--- src/rtl/seg_scan_n.sv ---
// Multi-digit common-anode 7-segment scan driver with a sequential binary-to-BCD
// converter, leading-zero blanking, decimal points, overflow dashes and blink.
module seg_scan_n #(
  parameter int DIGITS    = 4,
  parameter int DATA_W    = 14,
  parameter int SCAN_DIV  = 65536,
  parameter int BLINK_DIV = 12000000
) (
  input  logic              clk_24m,
  input  logic              rst_n,
  input  logic [DATA_W-1:0] data_in,
  input  logic              data_valid,
  input  logic              blank_lz,
  input  logic [DIGITS-1:0] dp_mask,
  input  logic              blink_en,
  output logic              busy,
  output logic [7:0]        sm_seg,
  output logic [DIGITS-1:0] sm_bit
);

  localparam int BCD_W = 4 * DIGITS;
  localparam int IDX_W = (DIGITS > 1) ? $clog2(DIGITS) : 1;
  localparam int CNT_W = (DATA_W > 1) ? $clog2(DATA_W) : 1;
  localparam int SC_W  = (SCAN_DIV > 1) ? $clog2(SCAN_DIV) : 1;
  localparam int BL_W  = (BLINK_DIV > 1) ? $clog2(BLINK_DIV) : 1;
  localparam logic [63:0] MAX_VAL = 64'(10 ** DIGITS) - 64'd1;

  typedef enum logic [1:0] {IDLE, SHIFT, LOAD} state_t;

  state_t            state, state_nx;
  logic [DATA_W-1:0] bin_sr, bin_sr_nx;
  logic [BCD_W-1:0]  bcd_sr, bcd_sr_nx, bcd_adj;
  logic [CNT_W-1:0]  bit_cnt, bit_cnt_nx;
  logic              ovf_pend, ovf_pend_nx;
  logic [BCD_W-1:0]  disp_bcd, disp_bcd_nx;
  logic              disp_ovf, disp_ovf_nx;

  logic [SC_W-1:0]   scan_cnt;
  logic [IDX_W-1:0]  dig_idx;
  logic [BL_W-1:0]   blink_cnt;
  logic              blink_on;

  logic [3:0]        cur_nib;
  logic              blank_cur;
  logic [7:0]        seg_nx;
  logic [DIGITS-1:0] bit_nx;

  function automatic logic [6:0] seg7(input logic [3:0] nib);
    case (nib)
      4'd0:    seg7 = 7'h40;
      4'd1:    seg7 = 7'h79;
      4'd2:    seg7 = 7'h24;
      4'd3:    seg7 = 7'h30;
      4'd4:    seg7 = 7'h19;
      4'd5:    seg7 = 7'h12;
      4'd6:    seg7 = 7'h02;
      4'd7:    seg7 = 7'h78;
      4'd8:    seg7 = 7'h00;
      4'd9:    seg7 = 7'h10;
      default: seg7 = 7'h40;
    endcase
  endfunction

  assign busy = (state != IDLE);

  always_comb begin
    state_nx    = state;
    bin_sr_nx   = bin_sr;
    bcd_sr_nx   = bcd_sr;
    bit_cnt_nx  = bit_cnt;
    ovf_pend_nx = ovf_pend;
    disp_bcd_nx = disp_bcd;
    disp_ovf_nx = disp_ovf;
    bcd_adj     = bcd_sr;
    for (int unsigned i = 0; i < DIGITS; i++)
      if (bcd_sr[4*i +: 4] >= 4'd5) bcd_adj[4*i +: 4] = bcd_sr[4*i +: 4] + 4'd3;
    unique case (state)
      IDLE: if (data_valid) begin
        state_nx    = SHIFT;
        bin_sr_nx   = data_in;
        bcd_sr_nx   = '0;
        bit_cnt_nx  = '0;
        ovf_pend_nx = (64'(data_in) > MAX_VAL);
      end
      SHIFT: begin
        bcd_sr_nx  = {bcd_adj[BCD_W-2:0], bin_sr[DATA_W-1]};
        bin_sr_nx  = {bin_sr[DATA_W-2:0], 1'b0};
        bit_cnt_nx = bit_cnt + 1'b1;
        if (bit_cnt == CNT_W'(DATA_W - 1)) state_nx = LOAD;
      end
      LOAD: begin
        disp_bcd_nx = bcd_sr;
        disp_ovf_nx = ovf_pend;
        state_nx    = IDLE;
      end
      default: state_nx = IDLE;
    endcase
  end

  always_ff @(posedge clk_24m) begin
    if (!rst_n) begin
      state    <= IDLE;
      bin_sr   <= '0;
      bcd_sr   <= '0;
      bit_cnt  <= '0;
      ovf_pend <= 1'b0;
      disp_bcd <= '0;
      disp_ovf <= 1'b0;
    end else begin
      state    <= state_nx;
      bin_sr   <= bin_sr_nx;
      bcd_sr   <= bcd_sr_nx;
      bit_cnt  <= bit_cnt_nx;
      ovf_pend <= ovf_pend_nx;
      disp_bcd <= disp_bcd_nx;
      disp_ovf <= disp_ovf_nx;
    end
  end

  // A digit blanks only when it and every digit above it are zero; digit 0 never blanks
  always_comb begin
    cur_nib   = disp_bcd[{dig_idx, 2'b00} +: 4];
    blank_cur = blank_lz && (dig_idx != '0);
    for (int unsigned i = 0; i < DIGITS; i++)
      if ((IDX_W'(i) >= dig_idx) && (disp_bcd[4*i +: 4] != 4'd0)) blank_cur = 1'b0;
    if (disp_ovf)       seg_nx = {~dp_mask[dig_idx], 7'h3F};
    else if (blank_cur) seg_nx = {~dp_mask[dig_idx], 7'h7F};
    else                seg_nx = {~dp_mask[dig_idx], seg7(cur_nib)};
    bit_nx = '1;
    if (!(blink_en && !blink_on)) bit_nx[dig_idx] = 1'b0;
  end

  always_ff @(posedge clk_24m) begin
    if (!rst_n) begin
      scan_cnt  <= '0;
      dig_idx   <= '0;
      blink_cnt <= '0;
      blink_on  <= 1'b1;
      sm_bit    <= '1;
      sm_seg    <= '1;
    end else begin
      if (scan_cnt == SC_W'(SCAN_DIV - 1)) begin
        scan_cnt <= '0;
        dig_idx  <= (dig_idx == IDX_W'(DIGITS - 1)) ? '0 : dig_idx + 1'b1;
      end else begin
        scan_cnt <= scan_cnt + 1'b1;
      end
      if (blink_cnt == BL_W'(BLINK_DIV - 1)) begin
        blink_cnt <= '0;
        blink_on  <= ~blink_on;
      end else begin
        blink_cnt <= blink_cnt + 1'b1;
      end
      sm_bit <= bit_nx;
      sm_seg <= seg_nx;
    end
  end

endmodule

--- config.mk ---
export PLATFORM = ihp-sg13g2
export DESIGN_NAME = seg_scan_n
export DESIGN_NICKNAME = d
export VERILOG_FILES = /design/src/rtl/seg_scan_n.sv
export SDC_FILE = /design/constraint.sdc
export NUM_CORES = 1
export LEC_CHECK = 0
export BUFFER_PORTS_ARGS = -buffer_cell sg13g2_buf_2
export CAP_MARGIN = 20
export CORE_UTILIZATION = 31
export DETAILED_ROUTE_END_ITERATION = 10
export PLACE_DENSITY = 0.56
export SYNTH_ARGS = -nofsm -noshare
export SYNTH_HDL_FRONTEND = slang
export SYNTH_SLANG_ARGS = --single-unit
--- constraint.sdc ---
create_clock -name clk_24m -period 4 [get_ports clk_24m]
set_input_delay 1.2 -clock clk_24m [delete_from_list [all_inputs] [get_ports clk_24m]]
set_output_delay 1.2 -clock clk_24m [all_outputs]
set_load 0.02 [all_outputs]
--- ihp-sg13g2_excerpts/config.mk ---
# Some lines of ihp-sg13g2/config.mk
# The design's config.mk overrides what is set with ?=.
export DONT_USE_CELLS += \
sg13g2_lgcp_1 \
sg13g2_sighold \
sg13g2_slgcp_1 \
sg13g2_dfrbp_2
export MIN_ROUTING_LAYER    ?= Metal2
export MAX_ROUTING_LAYER    ?= Metal5
--- ihp-sg13g2_excerpts/tech.lef ---
# Some lines of ihp-sg13g2/lef/sg13g2_tech.lef
LAYER Metal1
  TYPE ROUTING ;
  DIRECTION HORIZONTAL ;
  PITCH 0.42 ;
  WIDTH 0.16 ;
END Metal1
LAYER Metal2
  TYPE ROUTING ;
  DIRECTION VERTICAL ;
  PITCH 0.48 ;
  WIDTH 0.20 ;
END Metal2
LAYER Metal3
  TYPE ROUTING ;
  DIRECTION HORIZONTAL ;
  PITCH 0.42 ;
  WIDTH 0.20 ;
END Metal3
LAYER Metal4
  TYPE ROUTING ;
  DIRECTION VERTICAL ;
  PITCH 0.48 ;
  WIDTH 0.20 ;
END Metal4
LAYER Metal5
  TYPE ROUTING ;
  DIRECTION HORIZONTAL ;
  PITCH 0.42 ;
  WIDTH 0.20 ;
END Metal5
# Some lines of ihp-sg13g2/lef/sg13g2_stdcell.lef
SITE CoreSite
  CLASS CORE ;
  SIZE 0.48 BY 3.78 ;
END CoreSite
--- ihp-sg13g2_excerpts/setRC.tcl ---
# Some lines of ihp-sg13g2/setRC.tcl
# kohm/um and pF/um, for estimates until the routed wires are extracted.
set_layer_rc -layer Metal2 -resistance 2.53519E-03 -capacitance 1.69121E-04
set_layer_rc -layer Metal3 -resistance 1.54329E-03 -capacitance 1.82832E-04
set_layer_rc -layer Metal4 -resistance 6.31424E-04 -capacitance 1.66454E-04
set_layer_rc -layer Metal5 -resistance 6.84051E-04 -capacitance 8.57431E-05
set_wire_rc -signal -resistance 2.07259E-03 -capacitance 1.73072E-04
set_wire_rc -clock -resistance 2.48603E-03 -capacitance 1.44812E-04
--- ihp-sg13g2_excerpts/cells.lib ---
/* An excerpt, not the whole library; the values are those that the flow read. It holds, for a
   selection of cell families, the type with the most total area after synthesis of the first run.
   It also covers part of the worst setup path after synthesis of the first run. Delay tables are
   given for some arcs of that path, cut to the rows and columns near its slews and loads.
   Everything else is left out. */
/* ihp-sg13g2/lib/sg13g2_stdcell_typ_1p20V_25C.lib */
library (sg13g2_stdcell_typ_1p20V_25C) {
  delay_model : table_lookup;
  capacitive_load_unit (1,pf);
  leakage_power_unit : "1pW";
  time_unit : "1ns";
  voltage_unit : "1V";
  nom_temperature : 25;
  nom_voltage : 1.2;
  operating_conditions (sg13g2_stdcell_typ_1p20V_25C) {
    process : 1;
    temperature : 25;
    voltage : 1.2;
  }
  lu_table_template (TIMING_DELAY_7x7ds1) {
    variable_1 : input_net_transition;
    variable_2 : total_output_net_capacitance;
  }
  cell (sg13g2_a21oi_1) {
    area : 9.072;
    cell_leakage_power : 114.477;
    pin (Y) {
      direction : "output";
      function : "!((A1*A2)+B1)";
    }
    pin (A1) {
      direction : "input";
      capacitance : 0.00301392;
      rise_capacitance : 0.00298592;
      fall_capacitance : 0.00304192;
    }
    pin (A2) {
      direction : "input";
      capacitance : 0.00304949;
      rise_capacitance : 0.00309582;
      fall_capacitance : 0.00300316;
    }
    pin (B1) {
      direction : "input";
      capacitance : 0.00287829;
      rise_capacitance : 0.0029488;
      fall_capacitance : 0.00280779;
    }
  }
  cell (sg13g2_buf_1) {
    area : 7.2576;
    pin (X) {
      direction : "output";
      function : "A";
      timing () {
        related_pin : "A";
        timing_sense : positive_unate;
        timing_type : combinational;
        cell_rise (TIMING_DELAY_7x7ds1) {
          index_1 ("0.0186, 0.0966");
          index_2 ("0.001, 0.0234, 0.039");
          values ( \
            "0.0497009, 0.115315, 0.158891", \
            "0.0829743, 0.149228, 0.192875" \
          );
        }
        cell_fall (TIMING_DELAY_7x7ds1) {
          index_1 ("0.0186, 0.0966, 0.174");
          index_2 ("0.0234, 0.039");
          values ( \
            "0.107891, 0.142774", \
            "0.142136, 0.177085", \
            "0.163464, 0.198522" \
          );
        }
      }
    }
    pin (A) {
      direction : "input";
      capacitance : 0.00226339;
      rise_capacitance : 0.00229273;
      fall_capacitance : 0.00223405;
    }
  }
  cell (sg13g2_dfrbpq_1) {
    area : 48.9888;
    cell_leakage_power : 510.516;
    pin (Q) {
      direction : "output";
      function : "IQ";
    }
    pin (CLK) {
      direction : "input";
      capacitance : 0.00276968;
      rise_capacitance : 0.00296935;
      fall_capacitance : 0.00253673;
    }
    pin (D) {
      direction : "input";
      capacitance : 0.00141962;
      rise_capacitance : 0.00140953;
      fall_capacitance : 0.00142972;
    }
    pin (RESET_B) {
      direction : "input";
      capacitance : 0.00508666;
      rise_capacitance : 0.00509659;
      fall_capacitance : 0.00507838;
    }
    ff (IQ,IQN) {
      clear : "RESET_B'";
      clocked_on : "CLK";
      next_state : "D";
    }
  }
  cell (sg13g2_inv_1) {
    area : 5.4432;
    pin (Y) {
      direction : "output";
      function : "!(A)";
      timing () {
        related_pin : "A";
        timing_sense : negative_unate;
        timing_type : combinational;
        cell_fall (TIMING_DELAY_7x7ds1) {
          index_1 ("0.0186, 0.0966, 0.174");
          index_2 ("0.001, 0.0234");
          values ( \
            "0.0198838, 0.0721482", \
            "0.0396842, 0.11785", \
            "0.0504068, 0.151895" \
          );
        }
      }
    }
    pin (A) {
      direction : "input";
      capacitance : 0.00286745;
      rise_capacitance : 0.0029192;
      fall_capacitance : 0.00281571;
    }
  }
  cell (sg13g2_nand2_1) {
    area : 7.2576;
    cell_leakage_power : 81.2456;
    pin (Y) {
      direction : "output";
      function : "!(A*B)";
    }
    pin (A) {
      direction : "input";
      capacitance : 0.00288593;
      rise_capacitance : 0.00292764;
      fall_capacitance : 0.00284422;
    }
    pin (B) {
      direction : "input";
      capacitance : 0.00297812;
      rise_capacitance : 0.00309603;
      fall_capacitance : 0.0028602;
    }
  }
  cell (sg13g2_nand3b_1) {
    area : 12.7008;
    pin (Y) {
      direction : "output";
      function : "!(!A_N*B*C)";
      timing () {
        related_pin : "C";
        timing_sense : negative_unate;
        timing_type : combinational;
        cell_fall (TIMING_DELAY_7x7ds1) {
          index_1 ("0.174, 0.3294");
          index_2 ("0.001, 0.0234, 0.039");
          values ( \
            "0.10193, 0.253028, 0.347963", \
            "0.125252, 0.297875, 0.3982" \
          );
        }
      }
    }
    pin (A_N) {
      direction : "input";
      capacitance : 0.00222256;
      rise_capacitance : 0.00225252;
      fall_capacitance : 0.00219259;
    }
    pin (B) {
      direction : "input";
      capacitance : 0.00297309;
      rise_capacitance : 0.00307879;
      fall_capacitance : 0.00286738;
    }
    pin (C) {
      direction : "input";
      capacitance : 0.00298984;
      rise_capacitance : 0.00311115;
      fall_capacitance : 0.00286853;
    }
  }
  cell (sg13g2_nor3_1) {
    area : 9.072;
    pin (Y) {
      direction : "output";
      function : "!(A+B+C)";
      timing () {
        related_pin : "B";
        timing_sense : negative_unate;
        timing_type : combinational;
        cell_rise (TIMING_DELAY_7x7ds1) {
          index_1 ("0.0186, 0.0966");
          index_2 ("0.001, 0.0234");
          values ( \
            "0.0713288, 0.270165", \
            "0.0964829, 0.298894" \
          );
        }
      }
    }
    pin (A) {
      direction : "input";
      capacitance : 0.00301098;
      rise_capacitance : 0.00297013;
      fall_capacitance : 0.00305182;
    }
    pin (B) {
      direction : "input";
      capacitance : 0.00302226;
      rise_capacitance : 0.00301265;
      fall_capacitance : 0.00303188;
    }
    pin (C) {
      direction : "input";
      capacitance : 0.00289876;
      rise_capacitance : 0.00297618;
      fall_capacitance : 0.00282134;
    }
  }
}
# Cells and area after synthesis of the first run, for the excerpt's cell types
[synth_cell_usage]
columns = ["cell", "n", "total_area_um2"]
rows = [
  ["dfrbpq_1", 109, 5339.8],
  ["a21oi_1", 68, 616.9],
  ["nand2_1", 79, 573.4],
  ["buf_1", 46, 333.8],
  ["nor3_1", 11, 99.8],
  ["inv_1", 16, 87.1],
  ["nand3b_1", 2, 25.4],
  ["types not in the excerpt (22)", 274, 2880.9],
  ["all cells", 605, 9957.1],
]

# Slew, load and delay along the worst setup path after synthesis of the first run
# Ideal clock, no wire load.
[synth_launch]
kind = "input port to flip-flop"
port_arrival_ns = 1.2000
[synth_path_arcs]
columns = ["cell", "arc", "edges", "in_slew_ns", "fanout", "load_cap_pF", "cell_delay_ns"]
rows = [
  ["buf_1", "A->X", "rise->rise", 0.0000, 10, 0.0329, 0.1338],
  ["inv_1", "A->Y", "rise->fall", 0.1420, 3, 0.0081, 0.0750],
  ["buf_1", "A->X", "fall->fall", 0.0533, 10, 0.0257, 0.1283],
  ["nor3_1", "B->Y", "fall->rise", 0.0869, 6, 0.0193, 0.2584],
  ["nand3b_1", "C->Y", "rise->fall", 0.2753, 1, 0.0014, 0.1203],
]
[synth_path_end]
t_arrival_ns = 1.9158
t_required_ns = 3.8670
slack_ns = 1.9513

==> impl_metrics.env, run 1 <==
export IMPL_clk_latency_ns=0.30
export IMPL_ys_seq_area_share_pct=53.6
export IMPL_ys_types=29
export IMPL_yosys_register_bits=109
export IMPL_post_route_util_pct=37.0
export IMPL_dpl_cell_area_um2=11000
export IMPL_ant_nets=0
export IMPL_drt_metal2_wl_mm=7.81
export IMPL_crit_chain="buf_2 > inv_1 > buf_1 > buf_1 > buf_1 > buf_1 > buf_1 > nor2_1"
export IMPL_tns_ns=0
export IMPL_postSynthCellCount=605
export IMPL_boundaryPins=36
export IMPL_grt_ovfl_total=0
export IMPL_hold_violations=0
export IMPL_slowest_stage="buf_1"
export IMPL_htreeDepth=4
export IMPL_crit_required_ns=4.18
export IMPL_postCtsHoldBufs=0
export IMPL_yosys_top_cells_count="dfrbpq_1, nand2_1, nor2_1, a21oi_1, o21ai_1"
export IMPL_clk_pin_slew_ns=0.03
export IMPL_root_buffer="buf_8"
export IMPL_drt_iter0_markers=158
export IMPL_timing_rr_end="blink_cnt[3]"
export IMPL_status="complete, but fails checks"
export IMPL_clock_sinks=109
export IMPL_numCtsBuffers=17
export IMPL_critPathCaptureType="register"
export IMPL_synth_largest_area_cell="dfrbpq_1"
export IMPL_rows=47
export IMPL_drt_wl_total_mm=14.9
export IMPL_dp_final_hpwl_mm=11.2
export IMPL_period_minus_slack_ns=2.17
export IMPL_slew_headroom_pct=82.8
export IMPL_grt_setup_unrepaired="no"
export IMPL_clockBufferDepth=2
export IMPL_drc=0
export IMPL_power_per_cell_area_nw_per_um2=211
export IMPL_wl_metal3_mm=7.03
export IMPL_coreArea_um2=31700
export IMPL_stdcell_area_um2=11700
export IMPL_min_from="bin_sr[2]"
export IMPL_drv_fanout=1
export IMPL_postCtsSetupRepairBufs=0
export IMPL_dr_max_layer_used="Metal4"
export IMPL_final_layout_size_suffix_gt1_share_pct=7.52
export IMPL_syn_mean_instance_area_um2=16.5
export IMPL_reg2reg_slack_ns=2.21
export IMPL_slew_viol_final=0
export IMPL_die_h_um=214
export IMPL_synth_top_area_share_pct=53.6
export IMPL_violations="max-fanout violations"
export IMPL_fin_skew_ns=0.00482
export IMPL_synth_area_leaders="dfrbpq_1, a21oi_1, nand2_1"
export IMPL_path_common_cell="buf_1"
export IMPL_portBuffers=35
export IMPL_first_pass_iters=4
export IMPL_endpoint="bin_sr[9]"
export IMPL_area_growth_pct=17.8
export IMPL_synthFlopType="dfrbpq_1"
export IMPL_die_w_um=214
export IMPL_max_freq_ghz=0.460
export IMPL_startpoint="rst_n"
export IMPL_worstHoldPathType="register to register"
export IMPL_max_cap_violations=0
export IMPL_ir_worst_vdd_mv=4.72
export IMPL_grt_pass1_vias=4256
export IMPL_antenna_found_initial=0
export IMPL_wl_per_cell_um=19.7
export IMPL_cts_tree="built"
export IMPL_syn_area_um2=9960
export IMPL_cp_slowest_stage_delay_ns=0.21
export IMPL_critPathArrivalTime_ns=2.35
export IMPL_yosysMostFrequentCell="dfrbpq_1"
export IMPL_via_per_inst=5.42
export IMPL_start_kind="input port"
export IMPL_track_usage_pct=4.57
export IMPL_worst_pin_slew_ns=0.432
export IMPL_cp_max_fo=8
export IMPL_critical_path_class="input port to register"
export IMPL_die_area_um2=45900
export IMPL_well_tap_count=0
export IMPL_grt_first_pass_wirelength_mm=24.4
export IMPL_wl_metal4_um=102
export IMPL_floorplan_initialDensity_pct=31.4
export IMPL_gp_congestion=0.511
export IMPL_cts_resized=0
export IMPL_antenna_cells=0
export IMPL_finalSetupViolCount=0
export IMPL_nets=780
export IMPL_reg2reg_from="blink_cnt[16]"
export IMPL_reg2reg_depth=6
export IMPL_grt_max_degree=17
export IMPL_num_vias=4112
export IMPL_p_leak_nw=1290
export IMPL_finalCritPeriodShare_pct=54.3
export IMPL_yosysWarnings=1
## where the power goes
group          internal, mW  switching (mW)
combinational        0.0250          0.0530
clock                 0.601           0.301
sequential             1.49         0.00835
## registers in the layout (all words and copies together) (netlist names)
name       cells
bcd_sr        16
bin_sr        14
disp_bcd      16
sm_bit         4
blink_cnt     24
blink_on       1
sm_seg         8
ovf_pend       1
dig_idx        2
scan_cnt      16
state          2
disp_ovf       1
bit_cnt        4
## worst min-delay path by stage
stage / slack, ns / cells past startpoint / endpoint
2_1_floorplan: 0.27 / 2 / disp_ovf
3_3_place_gp: 0.30 / 2 / blink_cnt[12]
3_5_place_dp: 0.30 / 2 / bin_sr[8]
4_1_cts: 0.31 / 2 / bin_sr[8]
5_1_grt: 0.33 / 2 / blink_cnt[12]
6_report: 0.31 / 2 / bin_sr[2]
## cell families after synthesis
kind of cell / count (synthesis) / synth area share, %
and+or+nand+nor: 252 / 21.6
buffers and inverters: 65 / 4.70
AOI/OAI and AO/OA: 134 / 12.4
other: 1 / 0.0729
DFF: 109 / 53.6
muxes: 5 / 1.91
xor gates and xnor gates: 39 / 5.69
## cell usage in the layout, fill, tap and decap left out, types with 8 or more instances in the layout
cell type and n:
nand2b_1 10, buf_1 39, buf_2 35, dfrbpq_1 109
tiehi 109, o21ai_1 56, nor3_1 11, buf_16 16
xnor2_1 15, a22oi_1 9, nand3_1 20, a21oi_1 68
nand4_1 15, nor2_1 77, and4_1 8, xor2_1 24
inv_1 19, nand2_1 79
## cell type report
type / instances / area [µm²]
sequential: 109 / 5340
inverter: 16 / 87.1
clock buffer: 17 / 749
timing repair buffer: 74 / 601
multi-input combinational: 430 / 4140
clock inverter: 3 / 16.3
tie: 109 / 791
fill: 2034 / 20000
## per-stage QoR
| step | instances | hold slack (ns) | total power [mW] | setup WS (ns) |
|---|---|---|---|---|
| floorplan | 713 | 0.274 | 1.56 | 1.95 |
| global placement | 738 | 0.299 | 1.59 | 1.55 |
| detailed placement | 738 | 0.299 | 1.59 | 1.52 |
| CTS | 758 | 0.308 | 2.51 | 1.84 |
| global route | 758 | 0.325 | 2.56 | 1.67 |
| finish | 758 | 0.307 | 2.48 | 1.83 |
## worst max-delay path: cells and delay by family
| kind | cells | cell delay [ns] |
|---|---|---|
| buffers and inverters | 7 | 1.08 |
| AND/OR/NAND/NOR | 1 | 0.07 |
## layer usage
layer,vias up,GRT usage [%]
Metal3,18,8.03
Metal1,2338,-
Metal4,0,0
Metal2,1756,10.4
Metal5,-,0
Note: power is estimated with default switching activity, not from simulation.
==> run 2, diff against run 1 <==
--- a/config.mk
+++ b/config.mk
@@ -5,6 +5,7 @@
 export SDC_FILE = /design/constraint.sdc
 export NUM_CORES = 1
 export LEC_CHECK = 0
+export ABC_AREA = 1
 export BUFFER_PORTS_ARGS = -buffer_cell sg13g2_buf_2
 export CAP_MARGIN = 20
 export CORE_UTILIZATION = 31
==> constraint.sdc (replaced) <==
create_clock -name clk_24m -period 2.2 [get_ports clk_24m]
set_input_delay 0.66 -clock clk_24m [delete_from_list [all_inputs] [get_ports clk_24m]]
set_output_delay 0.66 -clock clk_24m [all_outputs]
set_load 0.02 [all_outputs]
==> run 2 against run 1 <==
  * The run still ends with max-fanout violations unresolved
  * Critical path depth is 6 higher
  * Highest routed layer unchanged
  * Total power rose by 82%
  * Sequential power increased by 81%
  * Worst setup slack lost 1.5 ns
  * Non-clock buffer count down 14
  * Combinational power is 72% higher
  * Via count is 3.0% lower
  * Synthesized cell count is 1.3% lower
  * Sequential share of layout area up 1.9 points
  * Clock power grew 82%
  * Count of clock-buffer cells in the layout stayed put
  * Critical endpoint is now scan_cnt[1]
  * First-iteration DRC count up 20%
==> impl_metrics.env, run 2 <==
export IMPL_p_sw_share_pct=14.5
export IMPL_slowest_stage="nor4_2"
export IMPL_clk_latency_ns=0.30
export IMPL_reg2reg_from="scan_cnt[0]"
export IMPL_via_per_inst=5.21
export IMPL_ir_worst_vdd_mv=4.35
export IMPL_syn_area_um2=9360
export IMPL_max_freq_ghz=0.542
export IMPL_drc=0
export IMPL_top_register="blink_cnt"
export IMPL_dp_final_hpwl_mm=11.1
export IMPL_numCtsBuffers=17
export IMPL_startpoint="scan_cnt[0]"
export IMPL_rows=45
export IMPL_yosysWarnings=1
export IMPL_p_switching_uw=652
export IMPL_worst_path_stages=14
export IMPL_cts_resized=0
export IMPL_drt_iter0_markers=189
export IMPL_timing_rr_end="scan_cnt[1]"
export IMPL_ys_seq_area_share_pct=57.1
export IMPL_start_kind="register"
export IMPL_synth_largest_area_cell="dfrbpq_1"
export IMPL_fill_cells=1886
export IMPL_grt_pass1_vias=4152
export IMPL_whs_ns=0.279
export IMPL_clk_pin_slew_ns=0.03
export IMPL_max_cap_violations=0
export IMPL_area_growth_pct=20.2
export IMPL_synth_top_area_share_pct=57.1
export IMPL_antenna_cells=0
export IMPL_instances_no_fill=766
export IMPL_slew_headroom_pct=82.6
export IMPL_final_layout_size_suffix_gt1_share_pct=9.14
export IMPL_path_common_cell="nand2_2"
export IMPL_critPathCaptureType="register"
export IMPL_yosysMostFrequentCell="dfrbpq_1"
export IMPL_p_leak_nw=1180
export IMPL_worst_pin_slew_ns=0.435
export IMPL_reg2reg_slack_ns=0.35
export IMPL_drt_wl_total_mm=14.1
export IMPL_dpl_cell_count=746
export IMPL_multi_input_area_um2=3400
export IMPL_hold_violations=0
export IMPL_floorplan_initialDensity_pct=31.7
export IMPL_first_pass_iters=4
export IMPL_well_tap_count=0
export IMPL_regArea_um2=5340
export IMPL_num_vias=3989
export IMPL_largest_register_ff_count=24
export IMPL_crit_chain="nand2_2 > nor2b_2 > nand2_2 > nor2b_2 > nand2_2 > nor2b_2 > nand2_1 > nor2b_2 > nand4_1 > nor4_2 > nand2_2 > nand2_2 > buf_1 > nor3_1"
export IMPL_root_buffer="buf_8"
export IMPL_grt_first_pass_wirelength_mm=23.4
export IMPL_grt_setup_unrepaired="no"
export IMPL_whs_path_depth=1
export IMPL_crit_buf_inv=1
export IMPL_yosys_register_bits=109
export IMPL_die_area_um2=43600
export IMPL_gp_congestion=0.452
export IMPL_clock_sinks=109
export IMPL_die_w_um=209
export IMPL_endpoint="scan_cnt[1]"
export IMPL_syn_mean_instance_area_um2=15.7
export IMPL_nets=788
export IMPL_cp_max_fo=8
export IMPL_ys_types=28
export IMPL_finalCritPeriodShare_pct=83.9
export IMPL_coreArea_um2=29500
export IMPL_yosys_top_cells_count="dfrbpq_1, inv_1, nor2_1, nand2_1, o21ai_1"
export IMPL_violations="max-fanout violations"
export IMPL_crit_family="simple AND/OR/NAND/NOR gates"
export IMPL_synthFlopType="dfrbpq_1"
export IMPL_wl_per_cell_um=18.4
export IMPL_ant_nets=0
export IMPL_reg2reg_depth=14
export IMPL_synth_area_leaders="dfrbpq_1, o21ai_1, nor2_1"
export IMPL_postCtsSetupRepairBufs=0
export IMPL_tns_ns=0
export IMPL_period_minus_slack_ns=1.85
export IMPL_grt_max_degree=17
export IMPL_postCtsHoldBufs=0
export IMPL_p_seq_share_pct=60.5
export IMPL_antenna_found_initial=0
export IMPL_critPathArrivalTime_ns=2.02
export IMPL_cts_tree="built"
export IMPL_portBuffers=35
export IMPL_power_per_cell_area_nw_per_um2=400
export IMPL_min_from="scan_cnt[0]"
export IMPL_track_usage_pct=4.67
export IMPL_htreeDepth=4
export IMPL_clockBufferDepth=2
export IMPL_mostFrequentLayoutCells="dfrbpq_1, tiehi, inv_1"
export IMPL_slew_viol_final=0
export IMPL_comb_power_share_pct=3.0
export IMPL_crit_required_ns=2.38
export IMPL_postSynthCellCount=597
export IMPL_finalSetupViolCount=0
export IMPL_die_h_um=209
export IMPL_critical_path_class="register to register"
export IMPL_grt_ovfl_total=0
export IMPL_boundaryPins=36
export IMPL_pwr_share_clk_pct=36.5
export IMPL_fin_skew_ns=0.00376
export IMPL_internal_power_mw=3.84
export IMPL_drv_fanout=1
export IMPL_cp_slowest_stage_delay_ns=0.26
export IMPL_p_total_mw=4.50
export IMPL_status="complete, but fails checks"
export IMPL_worstHoldPathType="register to register"
-- run 2: metrics by stage --
| stage | util (%) | instance area (µm²) | setup slack [ns] |
|---|---|---|---|
| after CTS | 38.2 | 11300 | 0.348 |
| final | 38.2 | 11300 | 0.355 |
| after global placement | 35.6 | 10500 | 0.430 |
| after global routing | 38.2 | 11300 | 0.0875 |
| after detailed placement | 35.6 | 10500 | 0.348 |
| after floorplan | - | 10100 | 0.608 |
-- run 2: cells by family (layout without fill, tap and decap cells) --
logic type | Yosys count | after routing | synth area share [%]
and+or+nand+nor | 249 | 249 | 22.6
AOI/OAI and AO/OA | 135 | 135 | 13.7
DFF | 109 | 109 | 57.1
buffers and inverters | 103 | 164 | 6.54
other | 1 | 109 | 0.0776
-- run 2: worst register-to-register path: stages, from the launching register on --
cell and delay (ns):
dfrbpq_1 0.20, nand2_2 0.06, nor2b_2 0.08, nand2_2 0.06
nor2b_2 0.08, nand2_2 0.06, nor2b_2 0.07, nand2_1 0.09
nor2b_2 0.09, nand4_1 0.21, nor4_2 0.26, nand2_2 0.12
nand2_2 0.10, buf_1 0.18, nor3_1 0.07
-- run 2: worst min path at each step --
stage | end
after floorplan | scan_cnt[0]
final | scan_cnt[0]
after global routing | blink_cnt[0]
after global placement | bcd_sr[0]
after detailed placement | scan_cnt[0]
after CTS | scan_cnt[0]
-- run 2: area by class of cell --
class                           count  share of cell area (%)
Multi-Input combinational cell    384                    30.2
Inverter                           84                    4.06
Tie cell                          109                    7.03
Clock inverter                      3                   0.145
Timing Repair Buffer               60                    4.43
Clock buffer                       17                    6.66
Sequential cell                   109                    47.5
-- run 2: metal layers --
metal   part of all wire [%]  wire (µm)  vias up  global-route usage (%)
Metal1                     -          -     2285                       -
Metal2                    57       8010     1667                    11.7
Metal3                    42       5890       37                    7.40
Metal4                   1.5        212        0                  0.0613
Metal5                     0          0        -                       0
-- run 2: power groups by stage --
stage | registers [mW] | clock network, mW | logic [mW]
2_1_floorplan | 2.75 | 0 | 0.0858
3_3_place_gp | 2.75 | 0 | 0.134
3_5_place_dp | 2.75 | 0 | 0.134
4_1_cts | 2.72 | 1.69 | 0.135
5_1_grt | 2.72 | 1.76 | 0.157
6_report | 2.72 | 1.64 | 0.134
